### config.mk
export PLATFORM = ihp-sg13g2
export DESIGN_NAME = filter_multi_flat
export DESIGN_NICKNAME = d
export VERILOG_FILES = /design/src/rtl/filter_pkg.sv /design/src/rtl/filter_multi_if.sv /design/src/rtl/filter_channel.sv /design/src/rtl/filter_multi.sv /design/src/flat_wrapper.sv
export SDC_FILE = /design/constraint.sdc
export NUM_CORES = 1
export LEC_CHECK = 0
export ABC_AREA = 1
export BUFFER_PORTS_ARGS = -buffer_cell sg13g2_buf_2
export CORE_MARGIN = 20
export CORE_UTILIZATION = 57
export DETAILED_ROUTE_END_ITERATION = 7
export PLACE_DENSITY = 0.86
export SYNTH_ARGS = -nofsm -noshare
export SYNTH_HDL_FRONTEND = slang
export SYNTH_SLANG_ARGS = --single-unit
### constraint.sdc
create_clock -name i_clock -period 1.44 [get_ports i_clock]
set_clock_uncertainty 0.2 [all_clocks]
set_input_delay 0.288 -clock i_clock [delete_from_list [all_inputs] [get_ports i_clock]]
set_output_delay 0.288 -clock i_clock [all_outputs]
set_load 0.01 [all_outputs]
### src/rtl/filter_pkg.sv
// Shared mode encodings and sizing helper for the multi-channel glitch filter.
package filter_pkg;

    localparam logic MODE_UNANIMOUS = 1'b0;
    localparam logic MODE_THRESH    = 1'b1;

    // Bits needed to hold a ones-count from 0 to n inclusive.
    function automatic int cnt_width(input int n);
        return $clog2(n + 1);
    endfunction

endpackage

### src/rtl/filter_multi_if.sv
// Raw inputs, mode select and filtered outputs of the glitch filter.
interface filter_multi_if #(
    parameter int CHANNELS = 4
) ();
    logic [CHANNELS-1:0] sig_in;
    logic                mode;
    logic [CHANNELS-1:0] sig_out;
    logic [CHANNELS-1:0] rise;
    logic [CHANNELS-1:0] fall;
    logic                tick;

    modport master (output sig_in, mode, input sig_out, rise, fall, tick);
    modport slave  (input sig_in, mode, output sig_out, rise, fall, tick);
endinterface

### src/rtl/filter_channel.sv
// One filter channel: sample window, ones-count, decision with hold, edge pulses.
module filter_channel
    import filter_pkg::*;
#(
    parameter int WINDOW    = 4,
    parameter int HI_THRESH = 3,
    parameter int LO_THRESH = 1
) (
    input  logic i_clock,
    input  logic i_reset,
    input  logic i_en,
    input  logic i_sig,
    input  logic i_mode,
    output logic o_sig_out,
    output logic o_rise,
    output logic o_fall
);
    localparam int OW = cnt_width(WINDOW);

    logic [WINDOW-1:0] r_win;
    logic              r_out;
    logic              r_rise;
    logic              r_fall;
    logic [WINDOW-1:0] w_win_next;
    logic [OW-1:0]     w_ones;
    logic              w_out_next;

    assign w_win_next = {r_win[WINDOW-2:0], i_sig};

    always_comb begin
        w_ones = '0;
        for (int k = 0; k < WINDOW; k++) begin
            w_ones = w_ones + OW'(w_win_next[k]);
        end
    end

    // Any count between the two decision points keeps the previous level.
    always_comb begin
        w_out_next = r_out;
        if (i_en) begin
            if (i_mode == MODE_UNANIMOUS) begin
                if (w_ones == OW'(WINDOW))
                    w_out_next = 1'b1;
                else if (w_ones == '0)
                    w_out_next = 1'b0;
            end else begin
                if (w_ones >= OW'(HI_THRESH))
                    w_out_next = 1'b1;
                else if (w_ones <= OW'(LO_THRESH))
                    w_out_next = 1'b0;
            end
        end
    end

    always_ff @(posedge i_clock) begin
        if (!i_reset) begin
            r_win  <= '0;
            r_out  <= 1'b0;
            r_rise <= 1'b0;
            r_fall <= 1'b0;
        end else begin
            if (i_en)
                r_win <= w_win_next;
            r_out  <= w_out_next;
            r_rise <= ~r_out & w_out_next;
            r_fall <= r_out & ~w_out_next;
        end
    end

    assign o_sig_out = r_out;
    assign o_rise    = r_rise;
    assign o_fall    = r_fall;
endmodule

### src/rtl/filter_multi.sv
// Multi-channel glitch filter: shared sample prescaler feeding CHANNELS filter slices.
module filter_multi
    import filter_pkg::*;
#(
    parameter int CHANNELS  = 4,
    parameter int WINDOW    = 4,
    parameter int HI_THRESH = 3,
    parameter int LO_THRESH = 1,
    parameter int DIV       = 1
) (
    input  logic           i_clock,
    input  logic           i_reset,
    filter_multi_if.slave  bus
);
    localparam int CW = (DIV > 1) ? $clog2(DIV) : 1;

    if (CHANNELS < 1) begin : g_bad_channels
        $error("filter_multi: CHANNELS must be >= 1");
    end
    if (WINDOW < 2 || WINDOW > 16) begin : g_bad_window
        $error("filter_multi: WINDOW must be 2..16");
    end
    if (LO_THRESH < 0 || LO_THRESH >= HI_THRESH || HI_THRESH > WINDOW) begin : g_bad_thresh
        $error("filter_multi: need 0 <= LO_THRESH < HI_THRESH <= WINDOW");
    end
    if (DIV < 1) begin : g_bad_div
        $error("filter_multi: DIV must be >= 1");
    end

    logic [CW-1:0] r_count;
    logic          r_tick;
    logic          w_en;

    assign w_en = (r_count == CW'(DIV - 1));

    always_ff @(posedge i_clock) begin
        if (!i_reset) begin
            r_count <= '0;
            r_tick  <= 1'b0;
        end else begin
            r_count <= w_en ? '0 : r_count + CW'(1);
            r_tick  <= w_en;
        end
    end

    assign bus.tick = r_tick;

    for (genvar g = 0; g < CHANNELS; g++) begin : g_ch
        filter_channel #(
            .WINDOW    (WINDOW),
            .HI_THRESH (HI_THRESH),
            .LO_THRESH (LO_THRESH)
        ) u_ch (
            .i_clock   (i_clock),
            .i_reset   (i_reset),
            .i_en      (w_en),
            .i_sig     (bus.sig_in[g]),
            .i_mode    (bus.mode),
            .o_sig_out (bus.sig_out[g]),
            .o_rise    (bus.rise[g]),
            .o_fall    (bus.fall[g])
        );
    end
endmodule
### src/flat_wrapper.sv
// flat-port wrapper written by rule: the top's interface ports become plain ports
module filter_multi_flat import filter_pkg::*;
#(
    parameter int CHANNELS  = 4,
    parameter int WINDOW    = 4,
    parameter int HI_THRESH = 3,
    parameter int LO_THRESH = 1,
    parameter int DIV       = 1
)
  (i_clock, i_reset, bus_sig_in, bus_mode, bus_sig_out, bus_rise, bus_fall, bus_tick);
  filter_multi_if #(.CHANNELS(CHANNELS)) bus_i ();
  input  logic i_clock;
  input  logic i_reset;
  input wire logic [$bits(bus_i.sig_in)-1:0] bus_sig_in;
  input wire logic [$bits(bus_i.mode)-1:0] bus_mode;
  output wire logic [$bits(bus_i.sig_out)-1:0] bus_sig_out;
  output wire logic [$bits(bus_i.rise)-1:0] bus_rise;
  output wire logic [$bits(bus_i.fall)-1:0] bus_fall;
  output wire logic [$bits(bus_i.tick)-1:0] bus_tick;
  assign bus_i.sig_in = bus_sig_in;
  assign bus_i.mode = bus_mode;
  assign bus_sig_out = bus_i.sig_out;
  assign bus_rise = bus_i.rise;
  assign bus_fall = bus_i.fall;
  assign bus_tick = bus_i.tick;
  filter_multi #(.CHANNELS(CHANNELS), .WINDOW(WINDOW), .HI_THRESH(HI_THRESH), .LO_THRESH(LO_THRESH), .DIV(DIV)) u_core (.i_clock(i_clock), .i_reset(i_reset), .bus(bus_i));
endmodule
======== Word level (Yosys, flattened, before mapping) ========
Cells that the tools add are included.
operators by class
  magnitude comparators ................... 8
  equal/unequal tests ..................... 4
  add/subtract/negate cells ............... 13
  muxes and demuxes ....................... 24
  reduce and logical (&&, ||, !) cells .... 5
  bitwise logic cells ..................... 17
operator list
  cell                   number
  $mux W1                24
  $add A2 B1 Y3          4
  $add A3 B1 Y3          4
  $eq A3 B3 Y1 const B   4
  $ge A3 B2 Y1 const B   4
  $le A3 B1 Y1 const B   4
  $logic_not A3 Y1       4
  $not A1 Y1             9
  $add A1 B1 Y2          4
  $and A1 B1 Y1          8
  $reduce_and A2 Y1      1
  $add A1 B1 Y1 const B  1
storage, ports and cells
  register bits ........................... 26
  output and inout bits ................... 13
  input bits .............................. 7

======== Logic depth before layout (Yosys ltp) ========
Gate-level depths: netlist (run 1).
  depth in word-level cells ............... 10
  gate-level depth with buffers ........... 10
  gate-level depth less buffers ........... 10

======== By module ========
From an unflattened synthesis (run 1), not the netlist that was laid out.
unflattened totals
  cells, all modules ...................... 179
  area total of the unflattened synthesis .. 2,574.6 µm²
modules (own cells, without submodules)
  module          area each (µm²)  cells each  instances
  filter_channel  609.6            43          4
  filter_multi    136.1            7           1

======== Least setup slack after synthesis (run 1) ========
No wires, ideal clock.
  path kind ............................... input port to flip-flop
  start ................................... input bus_sig_in[2]
  end ..................................... register u_core.g_ch[2].u_ch.r_fall
  arrival ................................. 0.777 ns
  required time ........................... 1.119 ns
  setup slack ............................. 0.343 ns
  stages .................................. 8
  path buffers ............................ 0
  cells stage by stage .................... inv_2 -> nand2_2 -> nand3_1 -> and2_1 -> nor2b_1 -> nor2_2 -> nor2b_2 -> nor2b_1
between the ends
  longest elaborated chain between the ends .. 10
ends and longest elaborated chain
  element                                           RTL line                                    source
  start, declared                                   flat_wrapper.sv:14                          input wire logic [$bits(bus_i.sig_in)-1:0] bus_sig_in;
  $add A1 B1 Y2 (*)                                 filter_channel.sv:33                        w_ones = w_ones + OW'(w_win_next[k]);
  $add A2 B1 Y3 (*)                                 filter_channel.sv:33
  $add A3 B1 Y3 (*)                                 filter_channel.sv:33
  $le A3 B1 Y1 or $logic_not A3 Y1 (tied branches)  filter_channel.sv:49, filter_channel.sv:44
  $mux W1 (on tied branches)                        filter_channel.sv:49, filter_channel.sv:44
  $mux W1 (on tied branches)                        filter_channel.sv:47, filter_channel.sv:42
  $mux W1 (*)                                       filter_channel.sv:41                        if (i_mode == MODE_UNANIMOUS) begin
  $mux W1 (*)                                       filter_channel.sv:40                        if (i_en) begin
  $not A1 Y1 (*)                                    filter_channel.sv:66                        r_fall <= r_out & ~w_out_next;
  $and A1 B1 Y1 (*)                                 filter_channel.sv:66
  end signal, assigned                              filter_channel.sv:66
  end, declared                                     filter_channel.sv:23                        logic r_fall;
Mark *: on every way between the ends. The rest lies on a longest branch, timed or not.
A chain may end at the register's enable or synchronous reset.

======== Worst setup path after layout (run 1) ========
  start ................................... register u_core.g_ch[2].u_ch.r_win[0]
  end ..................................... register u_core.g_ch[2].u_ch.r_fall
between the ends
  longest elaborated chain between the ends .. 10
ends and longest elaborated chain
  element                                           RTL line                                    source
  start, declared                                   filter_channel.sv:20                        logic [WINDOW-1:0] r_win;
  start signal, assigned                            filter_channel.sv:63                        r_win <= w_win_next;
  $add A1 B1 Y2 (*)                                 filter_channel.sv:33
  $add A2 B1 Y3 (*)                                 filter_channel.sv:33
  $add A3 B1 Y3 (*)                                 filter_channel.sv:33
  $le A3 B1 Y1 or $logic_not A3 Y1 (tied branches)  filter_channel.sv:49, filter_channel.sv:44
  $mux W1 (on tied branches)                        filter_channel.sv:49, filter_channel.sv:44
  $mux W1 (on tied branches)                        filter_channel.sv:47, filter_channel.sv:42
  $mux W1 (*)                                       filter_channel.sv:41
  $mux W1 (*)                                       filter_channel.sv:40
  $not A1 Y1 (*)                                    filter_channel.sv:66
  $and A1 B1 Y1 (*)                                 filter_channel.sv:66
Marks and branches as above.

==> metrics, run 1 <==
# Post-CTS Setup Buffers=0; Row Count=17; Total Wirelength=4.00 mm; residual DRC count=0; Tapcell Cnt=0; Hold WC Path Type=primary input to flip-flop; distinct cell type count after synthesis=24; total global routing overflow=0; Yosys reg bits=26; RSZ-0062 raised after global routing=false; setup violators final=0; Critical Path AT=1.07 ns; CTS tree=done; crit path launch type=flip-flop; synth top area cells=dfrbpq_1 49%, o21ai_1 6.3%, nand2_1 5.9%, a21oi_1 5.2%, buf_1 4.2%; cell taking the most area after synthesis=dfrbpq_1; Pleak=97.9 nW; die height=108 µm; Logic pwr share=0.110; DIE AREA=about 0.012 mm²; most frequent cells after synthesis=26 x dfrbpq_1, 21 x nand2_1, 18 x o21ai_1, 15 x a21oi_1, 15 x buf_1; dpl cells=214; setup tns final=0 ns; Die Span X=between 100 and 150 µm; worst setup path class=flip-flop to flip-flop; PD cells=481 mW/mm²; CP Capture Type=flip-flop; CORE AREA=0.00432 mm²; max-fanout violation count=0; vias in the first global route=1127; Syn Area/Cell=14.5 µm²; Synth Instances=179; Hold Buf Count CTS=0; # IOs=20; maxcap violations=0; sequential share of power=0.735; layout cell share with drive strength beyond 1=0.199; status=completed; number of buffers created by CTS=5; quantity of I/O buffers inserted on ports=19; clk root buf=buf_2; clock latency on the worst-skew pair=0.21 ns; GPL Wtd Cong=0.474; Clk pin slew, worst setup/hold paths=0.07 ns; VDD IR-drop max=between 3 and 4 mV; antenna fix cells=0; Switching Share=0.183; Synth warnings=1; Vias/cell=5.36; internal power=between 1 and 1.5 mW; worst-margin pin slew=between 0.15 and 0.2 ns; P&R area growth vs syn=12.3%; wire per inst=18.1 µm; minimum clock period=1.18 ns; final slew viol count=0; Num Clock Sinks=26; DRT Pass-1 Iters=4; Hold Crit Start=i_reset; non-filler instance count after layout=221; fmax=0.844 GHz; antenna violations before repair=0; switching power=0.257 mW; Main synth FF type=dfrbpq_1; Max Fanout on Critical Path=4; Total GRT Usage=0.0526; Detail Route Antenna Nets=0; Nets=~230; Clk pwr share=0.155; CP required=around 1.3 ns; vias=~1200; top-count cell post-synth=dfrbpq_1; sequential share of the synthesized area=0.490; Total Power=1.41 mW; endpoints failing hold=0; post-synth top area share=0.490; largest net degree at the start of global routing=9; H-tree depth=2; dpl hpwl=3.13 mm; 1st-iter DRT viols=97; Post-Syn Area=0.00260 mm²; Worst setup startpoint=u_core.g_ch[2].u_ch.r_win[0]; Post-CTS Resized=0; clock buffer depth=2; first-pass GRT wire length=6.57 mm; worst r2r src=u_core.g_ch[2].u_ch.r_win[0]; crit share post-route=0.822; Starting Density=0.603; Max-slew headroom=0.933
-- registers in the layout (all words and copies together) (netlist names) --
| name | flops |
|---|---|
| u_core.bus.tick | 1 |
| u_core.g_ch.u_ch.o_fall | 4 |
| u_core.g_ch.u_ch.o_rise | 4 |
| u_core.g_ch.u_ch.o_sig_out | 4 |
| u_core.g_ch.u_ch.r_win | 12 |
| u_core.r_count | 1 |
-- placed cells by master (no fill, tap or decap) --
cell type and instances:
nor2b_1 10, and2_1 6, nor2b_2 3, nand2_2 6, nor2_2 3, dfrbpq_1 26, and3_1 1, nand4_1 6
inv_2 4, tielo 1, inv_4 4, inv_1 15, buf_2 24, a21o_1 1, a22oi_1 1, tiehi 26
o21ai_1 18, nor3_1 4, nand2_1 21, nand3_1 12, buf_1 8, a21oi_1 15, nor2_1 6
-- cells by family (layout without fill, tap and decap cells) --
family	Yosys count	count (layout)	synth area share
flip-flops	26	26	0.490
AO/OA/AOI/OAI	35	35	0.124
other	2	27	0.00558
buffers and inverters	38	55	0.112
AND/OR/NAND/NOR	78	78	0.269
-- stage by stage --
step	util	hold slack [ns]	setup WS, ns	cell area [µm²]
after floorplan	-	0.0745	0.343	2780
after global placement	0.664	0.0944	0.185	2870
after detailed placement	0.664	0.104	0.153	2870
after CTS	0.677	0.0670	0.255	2920
after global routing	0.677	0.0626	0.130	2920
final	0.677	0.0718	0.256	2920
-- critical path, stage by stage, from the launching register on --
cell	delay, ns
dfrbpq_1	0.26
nand2_2	0.09
nand2_1	0.06
nand2_1	0.07
nand2_1	0.04
nand3_1	0.07
nand2_1	0.06
nor2_2	0.04
nor2b_2	0.07
nor2b_1	0.10
-- cell type report --
| class | instances | area [µm²] |
|---|---|---|
| multi-input combinational | 113 | 1020 |
| tie | 27 | 196 |
| inverter | 21 | 143 |
| sequential | 26 | 1270 |
| clock inverter | 2 | 10.9 |
| clock buffer | 5 | 45.4 |
| timing repair buffer | 27 | 230 |
| fill | 228 | 1400 |
-- layer usage --
| layer | global-route usage | vias to the layer above | wire [µm] | part of all wire |
|---|---|---|---|---|
| Metal2 | 0.151 | 489 | 2260 | 0.56 |
| Metal1 | - | 646 | - | - |
| Metal3 | 0.0702 | 49 | 1510 | 0.38 |
| Metal5 | 0 | - | 0 | 0 |
| Metal4 | 0 | 0 | 231 | 0.058 |
-- path summary, 6_finish.rpt --
path	endpoint	slack, ns	depth (start not counted)
setup / recovery	u_core.g_ch[2].u_ch.o_fall	0.26	9
hold / removal	u_core.g_ch[0].u_ch.o_fall	0.07	3
setup reg to reg	u_core.g_ch[2].u_ch.o_fall	0.26	9
hold reg to reg	u_core.g_ch[1].u_ch.o_rise	0.12	1
-- power groups by stage --
stage          logic, mW  registers, mW  clock network [mW]
3_5_place_dp       0.153           1.05                   0
6_report           0.155           1.03               0.218
2_1_floorplan      0.117           1.05                   0
3_3_place_gp       0.146           1.05                   0
5_1_grt            0.175           1.03               0.257
4_1_cts            0.154           1.03               0.231
(Power assumes the default switching activity.)
==> inputs of run 2 (changes only) <==
- CORE_UTILIZATION: 57 -> 51
- PLACE_DENSITY: 0.86 -> 0.81
- clock period: 1.44 -> 1 ns (I/O delays scaled with it)
==> metrics, run 2 (synthesis results as in run 1) <==
worst setup margin=-0.194 ns; die height=about 110 µm; Die Span X=111 µm; dpl hpwl=3.30 mm; Max Fanout on Critical Path=4; PD cells=between 600 and 700 mW/mm²; Total Power=2.26 mW; antenna fix cells=0; Total Wirelength=roughly 4.4 mm; number of flip-flops in the largest register=12; reg-to-reg setup timing slack=-0.19 ns; hold_ws=0.00912 ns; failing checks=negative setup slack; final slew viol count=0; layout cell share with drive strength beyond 1=0.315; Tapcell Cnt=0; worst-margin pin slew=between 0.15 and 0.2 ns; setup violators final=10; clock latency on the worst-skew pair=0.20 ns; minimum clock period=1.19 ns; CORE AREA=0.00483 mm²; CP Capture Type=flip-flop; quantity of I/O buffers inserted on ports=19; Max-slew headroom=0.931; clock buffer depth=2; largest net degree at the start of global routing=9; Num Clock Sinks=26; number of buffers created by CTS=5; Critical Path AT=1.07 ns; CP required=0.87 ns; endpoints failing hold=0; CP Cell Sequence=inv_4 > buf_1 > nand4_1 > and2_1 > a21oi_1 > nor2b_2 > nor2b_1; antenna violations before repair=0; DRT Pass-1 Iters=4; Hold WC Path Type=primary input to flip-flop; P&R area growth vs syn=34.9%; residual DRC count=0; Nets=273; VDD IR-drop max=7.50 mV; Clk pin slew, worst setup/hold paths=around 0.05 ns; status=finished with violations; CTS tree=done; vias=1289; Row Count=18; wire per inst=about 17 µm; Detail Route Antenna Nets=0; Pleak=slightly above 100 nW; 1st-iter DRT viols=52; Vias/cell=4.83; Min-Delay Path Depth=3; max-fanout violation count=0; H-tree depth=2; clk root buf=buf_4; Total GRT Usage=0.0508; # IOs=20; first-pass GRT wire length=approximately 7.0 mm; vias in the first global route=roughly 1200; fmax=0.838 GHz; worst setup path class=flip-flop to flip-flop; DIE AREA=0.0124 mm²; Hold Buf Count CTS=0; crit path launch type=flip-flop; most frequent cells in the layout=42 x buf_1, 26 x tiehi, 23 x buf_2; Hold Crit Start=i_reset; crit share post-route=1.19; leading cell type in the layout, fill and taps excluded=buf_1; maxcap violations=0; GPL Wtd Cong=0.468; R2R depth=7; setup tns final=-0.969 ns; Worst setup startpoint=u_core.g_ch[2].u_ch.r_win[0]; total global routing overflow=0; CP max-delay cell=dfrbpq_2; RSZ-0062 raised after global routing=true; Most flops, register=u_core.g_ch.u_ch.r_win; critical path's largest stage delay=between 0.2 and 0.25 ns; worst r2r src=u_core.g_ch[2].u_ch.r_win[0]; Starting Density=0.538
[run 2: stage by stage]
step	area, µm²	setup slack, ns	utilization	std cells
2_1_floorplan	2800	-0.0108	-	204
3_3_place_gp	3190	-0.144	0.660	252
3_5_place_dp	3190	-0.178	0.660	252
4_1_cts	3350	-0.130	0.694	264
5_1_grt	3510	-0.244	0.726	267
6_report	3510	-0.194	0.726	267
[run 2: repair_timing]
action | in CTS | in global routing
setup buffers | 4 | 3
pin swaps | 8 | 16
resized for setup | 13 | 21
endpoints found under the setup margin | 16 | 17
[run 2: worst paths after layout]
check,endpoint
worst min register to register,u_core.g_ch[1].u_ch.r_win[2]
worst max-delay path,u_core.g_ch[2].u_ch.o_fall
worst min-delay path,u_core.g_ch[0].u_ch.o_fall
worst max register to register,u_core.g_ch[2].u_ch.o_fall
[run 2: critical path, delay by kind of cell (launching register included)]
family	cells	cell delay, ns
and+or+nand+nor	4	0.47
DFF	1	0.21
buffers and inverters	2	0.11
AOI/OAI and AO/OA	1	0.07
[run 2: cell type report]
class	instances	area, µm²
multi-input combinational	113	1100
tie	27	196
clock buffer	6	79.8
sequential	26	1290
inverter	21	147
clock inverter	2	10.9
fill	243	1320
timing repair buffer	72	686
[run 2: metal layers]
| metal | track usage | up-vias | wire length, µm |
|---|---|---|---|
| Metal1 | - | 741 | - |
| Metal2 | 0.148 | 526 | 2710 |
| Metal3 | 0.0663 | 22 | 1620 |
| Metal4 | 0 | 0 | 113 |
| Metal5 | 0 | - | 0 |
[run 2: report_power, final]
part / internal [mW] / switching, mW / total [mW]
sequential: 1.47 / 0.0262 / 1.50
clock: 0.202 / 0.231 / 0.434
combinational: 0.162 / 0.164 / 0.326
total: 1.84 / 0.421 / 2.26
